File: config.mk
export PLATFORM = ihp-sg13g2
export DESIGN_NAME = instr_buff
export DESIGN_NICKNAME = d
export VERILOG_FILES = /design/src/rtl/instr_buff.sv
export SDC_FILE = /design/constraint.sdc
export NUM_CORES = 1
export LEC_CHECK = 0
export CORE_ASPECT_RATIO = 2
export CORE_MARGIN = 20
export CORE_UTILIZATION = 56
export DETAILED_ROUTE_END_ITERATION = 10
export DONT_BUFFER_PORTS = 1
export PLACE_DENSITY = 0.87
export SLEW_MARGIN = 30
export SYNTH_ARGS = -nofsm -noshare
export SYNTH_HDL_FRONTEND = slang
export SYNTH_SLANG_ARGS = --single-unit
File: constraint.sdc
create_clock -name clock -period 1.4 [get_ports clock]
set_input_delay 0.14 -clock clock [delete_from_list [all_inputs] [get_ports clock]]
set_output_delay 0.14 -clock clock [all_outputs]
set_load 0.01 [all_outputs]
File: src/rtl/instr_buff.sv
// Instruction buffer between the program loader and the fetch stage: a DEPTH-entry FIFO
// sequenced by an IDLE/FILL/DRAIN/TERM program-load FSM. Define INSTR_BUFF_FWFT_EN for a first-word fall-through read port.
module instr_buff #(
  parameter int  DEPTH   = 16,
  parameter int  CNT_W   = $clog2(DEPTH) + 1,
  parameter type instr_t = logic [31:0]
) (
  input  logic             clock,
  input  logic             reset,
  input  logic             I_Start,
  input  logic             I_We,
  input  logic             I_Last,
  input  instr_t           I_Wr_Instr,
  output logic             O_Full,
  input  logic             I_Re,
  output instr_t           O_Instr,
  output logic             O_Empty,
  output logic             O_Term,
  output logic [CNT_W-1:0] O_Count,
  output logic [1:0]       O_State
);

  // Handshake: a write transfers on a rising edge when I_We=1 and O_Full=0 in FILL.
  // A read transfers when I_Re=1 and O_Empty=0 in FILL or DRAIN. I_Start overrides both.
  localparam int PTR_W = $clog2(DEPTH);

  localparam logic [1:0] IDLE  = 2'd0;
  localparam logic [1:0] FILL  = 2'd1;
  localparam logic [1:0] DRAIN = 2'd2;
  localparam logic [1:0] TERM  = 2'd3;

  logic [1:0]       state;
  logic [1:0]       state_nxt;
  logic [PTR_W-1:0] wr_ptr;
  logic [PTR_W-1:0] rd_ptr;
  logic [CNT_W-1:0] count;
  instr_t           mem [DEPTH];

  logic empty;
  logic full;
  logic wr_acc;
  logic rd_acc;

  // Occupancy, not pointer equality, separates full from empty.
  assign empty  = (count == '0) || (state == IDLE) || (state == TERM);
  assign full   = (count == CNT_W'(DEPTH));
  assign wr_acc = !I_Start && (state == FILL) && I_We && !full;
  assign rd_acc = !I_Start && ((state == FILL) || (state == DRAIN)) && I_Re && !empty;

  always_comb begin
    state_nxt = state;
    if (I_Start) begin
      state_nxt = FILL;
    end else begin
      case (state)
        IDLE:    state_nxt = IDLE;
        FILL:    if (wr_acc && I_Last) state_nxt = DRAIN;
        DRAIN:   if (count == '0) state_nxt = TERM;
        TERM:    state_nxt = IDLE;
        default: state_nxt = IDLE;
      endcase
    end
  end

  always_ff @(posedge clock) begin
    if (reset) begin
      state  <= IDLE;
      wr_ptr <= '0;
      rd_ptr <= '0;
      count  <= '0;
    end else begin
      state <= state_nxt;
      if (I_Start) begin
        wr_ptr <= '0;
        rd_ptr <= '0;
        count  <= '0;
      end else begin
        if (wr_acc) wr_ptr <= wr_ptr + PTR_W'(1);
        if (rd_acc) rd_ptr <= rd_ptr + PTR_W'(1);
        case ({wr_acc, rd_acc})
          2'b10:   count <= count + CNT_W'(1);
          2'b01:   count <= count - CNT_W'(1);
          default: count <= count;
        endcase
      end
    end
  end

  // Storage is deliberately not reset; occupancy alone decides what is readable.
  always_ff @(posedge clock) begin
    if (wr_acc) mem[wr_ptr] <= I_Wr_Instr;
  end

`ifdef INSTR_BUFF_FWFT_EN
  assign O_Instr = empty ? '0 : mem[rd_ptr];
`else
  always_ff @(posedge clock) begin
    if (reset) begin
      O_Instr <= '0;
    end else if (rd_acc) begin
      O_Instr <= mem[rd_ptr];
    end
  end
`endif

  assign O_Empty = empty;
  assign O_Full  = full;
  assign O_Term  = (state == TERM);
  assign O_Count = count;
  assign O_State = state;

endmodule

File: ihp-sg13g2_excerpts/config.mk
# From ihp-sg13g2/config.mk (excerpt)
# The design's config.mk overrides what is set with ?=.
export DONT_USE_CELLS += \
sg13g2_lgcp_1 \
sg13g2_sighold \
sg13g2_slgcp_1 \
sg13g2_dfrbp_2
export CORE_MARGIN ?= 17.5
export PLACE_DENSITY ?= 0.65
export MIN_ROUTING_LAYER    ?= Metal2
export MAX_ROUTING_LAYER    ?= Metal5
File: ihp-sg13g2_excerpts/tech.lef
# From ihp-sg13g2/lef/sg13g2_tech.lef (excerpt)
LAYER Metal1
  TYPE ROUTING ;
  DIRECTION HORIZONTAL ;
  PITCH 0.42 ;
  WIDTH 0.16 ;
END Metal1
LAYER Metal2
  TYPE ROUTING ;
  DIRECTION VERTICAL ;
  PITCH 0.48 ;
  WIDTH 0.20 ;
END Metal2
LAYER Metal3
  TYPE ROUTING ;
  DIRECTION HORIZONTAL ;
  PITCH 0.42 ;
  WIDTH 0.20 ;
END Metal3
LAYER Metal4
  TYPE ROUTING ;
  DIRECTION VERTICAL ;
  PITCH 0.48 ;
  WIDTH 0.20 ;
END Metal4
LAYER Metal5
  TYPE ROUTING ;
  DIRECTION HORIZONTAL ;
  PITCH 0.42 ;
  WIDTH 0.20 ;
END Metal5
# From ihp-sg13g2/lef/sg13g2_stdcell.lef (excerpt)
SITE CoreSite
  CLASS CORE ;
  SIZE 0.48 BY 3.78 ;
END CoreSite
File: ihp-sg13g2_excerpts/setRC.tcl
# From ihp-sg13g2/setRC.tcl (excerpt)
# Resistance in kohm and capacitance in pF, per um of wire. Final timing uses extracted values instead.
set_layer_rc -layer Metal2 -resistance 2.53519E-03 -capacitance 1.69121E-04
set_layer_rc -layer Metal3 -resistance 1.54329E-03 -capacitance 1.82832E-04
set_layer_rc -layer Metal4 -resistance 6.31424E-04 -capacitance 1.66454E-04
set_layer_rc -layer Metal5 -resistance 6.84051E-04 -capacitance 8.57431E-05
set_wire_rc -signal -resistance 2.07259E-03 -capacitance 1.73072E-04
set_wire_rc -clock -resistance 2.48603E-03 -capacitance 1.44812E-04
File: ihp-sg13g2_excerpts/cells.lib
/* An excerpt, not the whole library; the values are those that the flow read. Cells: for some kinds
   of gate, the type with the most instances after synthesis. Some cells of the worst setup path
   after layout are included. Some of that path's arcs have their delay table, in full. Where
   several tables fit an arc's edges, the slowest sets its delay; tables that set no delay on this
   path are left out. Everything else is left out. */
/* ihp-sg13g2/lib/sg13g2_stdcell_typ_1p20V_25C.lib */
library (sg13g2_stdcell_typ_1p20V_25C) {
  delay_model : table_lookup;
  capacitive_load_unit (1,pf);
  leakage_power_unit : "1pW";
  time_unit : "1ns";
  voltage_unit : "1V";
  input_threshold_pct_fall : 50;
  input_threshold_pct_rise : 50;
  nom_temperature : 25;
  nom_voltage : 1.2;
  output_threshold_pct_fall : 50;
  output_threshold_pct_rise : 50;
  slew_lower_threshold_pct_fall : 20;
  slew_lower_threshold_pct_rise : 20;
  slew_upper_threshold_pct_fall : 80;
  slew_upper_threshold_pct_rise : 80;
  operating_conditions (sg13g2_stdcell_typ_1p20V_25C) {
    process : 1;
    temperature : 25;
    voltage : 1.2;
  }
  lu_table_template (TIMING_DELAY_7x7ds1) {
    variable_1 : input_net_transition;
    variable_2 : total_output_net_capacitance;
  }
  cell (sg13g2_buf_1) {
    area : 7.2576;
    cell_leakage_power : 110.317;
    pin (X) {
      direction : "output";
      function : "A";
      timing () {
        related_pin : "A";
        timing_sense : positive_unate;
        timing_type : combinational;
        cell_rise (TIMING_DELAY_7x7ds1) {
          index_1 ("0.0186, 0.0966, 0.174, 0.3294, 0.6408, 1.263, 2.5074");
          index_2 ("0.001, 0.0234, 0.039, 0.0648, 0.108, 0.18, 0.3");
          values ( \
            "0.0497009, 0.115315, 0.158891, 0.230819, 0.350969, 0.551218, 0.884669", \
            "0.0829743, 0.149228, 0.192875, 0.26469, 0.385024, 0.585176, 0.91895", \
            "0.103788, 0.170779, 0.214343, 0.286279, 0.406452, 0.606907, 0.940268", \
            "0.132908, 0.202704, 0.246186, 0.317797, 0.437829, 0.63809, 0.971759", \
            "0.172056, 0.249008, 0.292117, 0.363637, 0.483223, 0.683356, 1.01661", \
            "0.224761, 0.315172, 0.358203, 0.429152, 0.5489, 0.747993, 1.08054", \
            "0.295565, 0.406667, 0.45348, 0.525325, 0.64542, 0.845755, 1.1786" \
          );
        }
      }
    }
    pin (A) {
      direction : "input";
      capacitance : 0.00226339;
    }
  }
  cell (sg13g2_dfrbpq_1) {
    area : 48.9888;
    cell_leakage_power : 510.516;
    pin (Q) {
      direction : "output";
      function : "IQ";
    }
    pin (CLK) {
      direction : "input";
      capacitance : 0.00276968;
    }
    pin (D) {
      direction : "input";
      capacitance : 0.00141962;
    }
    pin (RESET_B) {
      direction : "input";
      capacitance : 0.00508666;
    }
    ff (IQ,IQN) {
      clear : "RESET_B'";
      clocked_on : "CLK";
      next_state : "D";
    }
  }
  cell (sg13g2_mux2_1) {
    area : 18.144;
    cell_leakage_power : 246.339;
    pin (X) {
      direction : "output";
      function : "(!S*A0)+(S*A1)";
      timing () {
        related_pin : "S";
        timing_sense : negative_unate;
        timing_type : combinational;
        when : "(A0 * !A1)";
        cell_rise (TIMING_DELAY_7x7ds1) {
          index_1 ("0.0186, 0.0966, 0.174, 0.3294, 0.6408, 1.263, 2.5074");
          index_2 ("0.001, 0.0234, 0.039, 0.0648, 0.108, 0.18, 0.3");
          values ( \
            "0.115562, 0.184804, 0.228487, 0.300162, 0.420002, 0.619189, 0.950864", \
            "0.148863, 0.218209, 0.261906, 0.333675, 0.453421, 0.652689, 0.984593", \
            "0.169573, 0.238893, 0.282511, 0.354227, 0.473924, 0.673092, 1.00505", \
            "0.198968, 0.268352, 0.312032, 0.383808, 0.503451, 0.702602, 1.03451", \
            "0.239616, 0.309238, 0.352924, 0.424786, 0.544443, 0.743686, 1.07545", \
            "0.291374, 0.361519, 0.405289, 0.477068, 0.596893, 0.796155, 1.12786", \
            "0.354329, 0.426147, 0.46997, 0.541779, 0.661602, 0.861093, 1.19323" \
          );
        }
      }
    }
    pin (A0) {
      direction : "input";
      capacitance : 0.00278055;
    }
    pin (A1) {
      direction : "input";
      capacitance : 0.00288461;
    }
    pin (S) {
      direction : "input";
      capacitance : 0.00505031;
    }
  }
  cell (sg13g2_nand2_2) {
    area : 10.8864;
    pin (Y) {
      direction : "output";
      function : "!(A*B)";
      timing () {
        related_pin : "A";
        timing_sense : negative_unate;
        timing_type : combinational;
        cell_fall (TIMING_DELAY_7x7ds1) {
          index_1 ("0.0186, 0.0966, 0.174, 0.3294, 0.6408, 1.263, 2.5074");
          index_2 ("0.001, 0.0468, 0.078, 0.1296, 0.216, 0.36, 0.6");
          values ( \
            "0.027759, 0.128487, 0.194985, 0.3049, 0.488909, 0.795165, 1.30555", \
            "0.0486642, 0.169885, 0.237191, 0.347275, 0.531201, 0.837848, 1.34838", \
            "0.0604594, 0.205843, 0.277278, 0.388975, 0.572965, 0.879277, 1.39052", \
            "0.0763355, 0.262417, 0.345925, 0.467489, 0.655471, 0.962134, 1.4726", \
            "0.099341, 0.346731, 0.452737, 0.598365, 0.809961, 1.12933, 1.64114", \
            "0.131764, 0.467953, 0.607116, 0.796369, 1.05556, 1.42464, 1.97195", \
            "0.178595, 0.631576, 0.82412, 1.07624, 1.41814, 1.88283, 2.53313" \
          );
        }
      }
    }
    pin (A) {
      direction : "input";
      capacitance : 0.00559162;
    }
    pin (B) {
      direction : "input";
      capacitance : 0.00571313;
    }
  }
}
Use of the excerpt's cells after synthesis
- cells by type (library cell ; count ; area (um2)):
    dfrbpq_1 ; 559 ; 27384.7
    mux2_1 ; 548 ; 9942.9
    buf_1 ; 98 ; 711.2
    nand2_2 ; 3 ; 32.7
    types not in the excerpt (32) ; 467 ; 10297.3
    all cells ; 1675 ; 48368.9

Worst setup path after layout, arc by arc
Loads are pin plus wire capacitance. Wire resistance can move a delay away from a plain table lookup.
- path kind: register to register
- clock arrival at the launching flip-flop: 0.3323 ns
- arcs (library cell ; arc ; transitions ; wire delay to the input (ns) ; slew at the input (ns) ; fanout ; output load (pF) ; cell delay (ns)):
    dfrbpq_2 ; CLK to Q ; rise to rise ; 0.0000 ; 0.0258 ; 3 ; 0.0213 ; 0.2026
    nor2b_2 ; B_N to Y ; rise to rise ; 0.0003 ; 0.0553 ; 2 ; 0.0111 ; 0.1263
    nand2_2 ; A to Y ; rise to fall ; 0.0001 ; 0.0667 ; 5 ; 0.0254 ; 0.1007
    buf_2 ; A to X ; fall to fall ; 0.0006 ; 0.0912 ; 1 ; 0.0087 ; 0.1053
    nor2_2 ; A to Y ; fall to rise ; 0.0001 ; 0.0284 ; 5 ; 0.0233 ; 0.1096
    buf_1 ; A to X ; rise to rise ; 0.0002 ; 0.1115 ; 1 ; 0.0083 ; 0.1086
    nand4_1 ; A to Y ; rise to fall ; 0.0001 ; 0.0450 ; 1 ; 0.0101 ; 0.1395
    buf_2 ; A to X ; fall to fall ; 0.0002 ; 0.1526 ; 2 ; 0.0228 ; 0.1450
    buf_8 ; A to X ; fall to fall ; 0.0003 ; 0.0500 ; 6 ; 0.0620 ; 0.0983
    buf_8 ; A to X ; fall to fall ; 0.0011 ; 0.0385 ; 1 ; 0.0153 ; 0.0776
    mux2_1 ; S to X ; fall to rise ; 0.0004 ; 0.0219 ; 1 ; 0.0215 ; 0.1800
- data arrival time: 1.7300 ns
- required time: 1.5905 ns
- slack: -0.1394 ns

==> results.cfg <==
[grt]
gr-usage-all-layers = 0.106
grt_most_used_layer = Metal2
global_route.usage.metal4 = 0.00453
first_global_vias = 16300
grt_pass1_wl_mm = 135
metal3_usage = 0.133
grt_overflow_total = 0
largest_net_degree_at_the_start_of_global_routing = 17
antenna_found_initial = 0
groute.layer.metal2.usage = 0.303

[timing]
final.min_clock_period_ps = 1540
finalHoldWorstSlack_ps = 105
fanout_violations = 2
worstMarginPinSlew_ps = 353
finalWorstSetupSlack_ps = -139
rsz0062_at_grt = yes
timing.final.max_slew_violations = 0
clock_skew_ps = 12.6
finalHoldViolCount = 0
report.final.setup_viol = 213
maxSlewHeadroom = 0.859
total_negative_slack_ps = -8270
part_of_the_cycle_the_worst_path_needs = 1.10
max_freq_mhz = 650

[logic_synthesis]
synthFlopType = dfrbpq_1
post-synth-top-area-cell = dfrbpq_1
syn-mean-instance-area_um2 = 28.9
area_share_of_the_largest_cell_type_after_synthesis = 0.566
netlist_top_cells_area = dfrbpq_1 (57%), mux2_1 (21%), mux4_1 (10%), buf_16 (4.0%), buf_1 (1.5%)
flop_and_latch_count_out_of_synthesis = 559
yosysWarningCount = 1
synth.cell_area_um2 = 48400
ys_seq_area_frac = 0.566
synth_cells = 1675
synth_cell_type_count = 36

[die]
core-area_um2 = 85400
io_pins = 80
die_height_um = 456
floorplan.die.width_um = 248
tapcell.inserted = 0
floorplan.die_area_um2 = 113000
initial_utilization = 0.566
num_rows = 109

[worst_setup_path]
worstPathCellList = nor2b_2, nand2_2, buf_2, nor2_2, buf_1, nand4_1, buf_2, buf_8, buf_8, mux2_1
path_class = flop to flop
cell_count_of_the_worst_reg_to_reg_path = 10
reg2reg_from = O_State[0]
endpoint_kind = flop
r2r-end = mem[11][29]
cp_slowest_stage_delay_ps = 200
critical_path_required_ps = 1590
critical_path.max_fanout = 6
critical_path.slowest_cell = dfrbpq_2
start_kind = flop
arrival_ps = 1730
r2r_slack_ps = -140

[power]
power.clock.fraction = 0.395
switching_share = 0.156
vdd.ir_drop.worst_uv = 17300
power.share.sequential = 0.572
p_comb_frac = 0.033
power_report.internal_total_mw = 32.7
power.density_nw_per_um2 = 647
power.net_switching_mw = 6.02
cellLeakagePower_nw = 2210

[placed_design]
gp_congestion = 0.492
hpwl_mm = 63.8
placement.io_buffers = 0

[clock_tree]
clkLatencyLatePin_ps = 330
cts_tree = done
tritoncts.num_buffers = 87
clk_root_buf = buf_16
cts.reportedPaths.clkPinSlew_ps = 30
ctsHtreeMaxLevel = 4
number_of_buffers_between_clock_root_and_the_deepest_sink = 3
tritoncts_num_sinks = 559

[route]
route.detailed.drc = 0
drt-pass1-iter-count = 4
route.detailed.vias_per_inst = 7.09
routed-via-count = 17800
ant_nets = 0
drt_iter0_drc = 1415
drt_wl_total_mm = 110
routed_wire_length_per_instance_um = 44.0

[layout]
most_frequent_cells_in_the_layout = tiehi (559), dfrbpq_1 (553), mux2_1 (548)
design.final.nets = 2536
antenna_cells = 0
finalCoreUtilization = 0.700
area_growth_pct = 23.6
drive_above_1_share = 0.142
final_common_cell = tiehi

[outcome]
violations = fanout limit, setup timing
run_status = complete, but fails checks

[hold_path]
min-delay-path-class = input pin to flop
worst_hold_path_stage_count = 4
timing.hold.worst.start = I_Re
hold_path_end = O_Count[3]

[flow_run]
maxCapViolations = 0
## cells in the mapped netlist (2+ instances only)
cell,instances
a221oi_1,2
or4_1,2
a21oi_1,8
a22oi_1,32
mux2_2,30
buf_2,24
buf_16,43
or2_1,2
buf_1,98
dfrbpq_1,559
nor4_2,3
buf_4,6
buf_8,27
o21ai_1,6
mux2_1,548
and2_1,5
nand3_1,11
xor2_1,4
nor2_1,16
nand2_1,75
nor2b_2,3
nand2_2,3
nand2b_1,9
nor3_1,2
nor2_2,2
inv_1,6
xnor2_1,5
nand4_1,6
mux4_1,128
nor4_1,4
## critical path: cells and delay by family (launching register included)
kind,cells,cell delay (ps)
buf+inv,5,540
flops,1,200
mux,1,180
simple gates,4,480
## what timing repair did
action                                  CTS  global route
endpoints found under the setup margin  422           413
hold buffers                             34             1
setup buffers                             9            55
pin swaps                                 5            30
gates resized for setup                  47           155
endpoints found under the hold margin   517            16
## area by class of cell
class                           count  area (um2)
Clock buffer                       97        4400
Inverter                            7        50.8
Multi-Input combinational cell    910       17400
Sequential cell                   559       27400
Timing Repair Buffer              374        6470
Tie cell                          559        4060
Clock inverter                      1        5.44
Fill cell                        3011       25700
## registers in the layout, indices dropped and copies added, names as in the netlist
name	count
wr_ptr	4
O_Count	5
O_Instr	32
O_State	2
mem	512
rd_ptr	4
## per-stage QoR
stage / total power [mW] / std cells / instance area, um2 / setup slack [ps]
finish: 38.7 / 2507 / 59800 / -139
global route: 39.3 / 2507 / 59800 / -213
CTS: 38.1 / 2389 / 57100 / -6.53
detailed placement: 23.1 / 2248 / 51700 / -264
global placement: 23.1 / 2247 / 51700 / -110
floorplan: 23.1 / 2233 / 52400 / 25.9
## worst max path at each step
stage	startpoint	cells after the start	to	slack, ps
2_1_floorplan	O_Count[0]	9	mem[10][10]	30
6_report	O_State[0]	10	mem[11][29]	-140
5_1_grt	O_State[0]	10	mem[11][13]	-210
3_3_place_gp	O_State[0]	8	O_Instr[8]	-110
3_5_place_dp	O_Count[1]	9	mem[4][25]	-260
4_1_cts	O_Count[0]	8	mem[14][3]	-7
## power groups by stage
stage	clock [mW]	sequential, mW	combinational (mW)
after floorplan	0	22.3	0.855
after global placement	0	22.3	0.828
after detailed placement	0	22.3	0.844
after CTS	14.9	22.1	1.06
after global routing	15.8	22.1	1.37
final	15.3	22.1	1.27
## cell families (layout without fill, tap and decap cells)
logic type / Yosys count / count (layout) / share of synthesized area
AOI/OAI and AO/OA: 48 / 48 / 0.0104
xor gates and xnor gates: 9 / 9 / 0.00270
buffers and inverters: 205 / 479 / 0.0755
DFF: 559 / 559 / 0.566
muxes: 706 / 706 / 0.319
other: 1 / 559 / 0.000150
and+or+nand+nor: 147 / 147 / 0.0263
## routing by layer
metal / routed length (um) / up-vias
Metal1: - / 7805
Metal2: 62500 / 8918
Metal3: 38200 / 1053
Metal4: 9550 / 2
Metal5: 3 / -
Note: power is estimated with default switching activity, not from simulation.
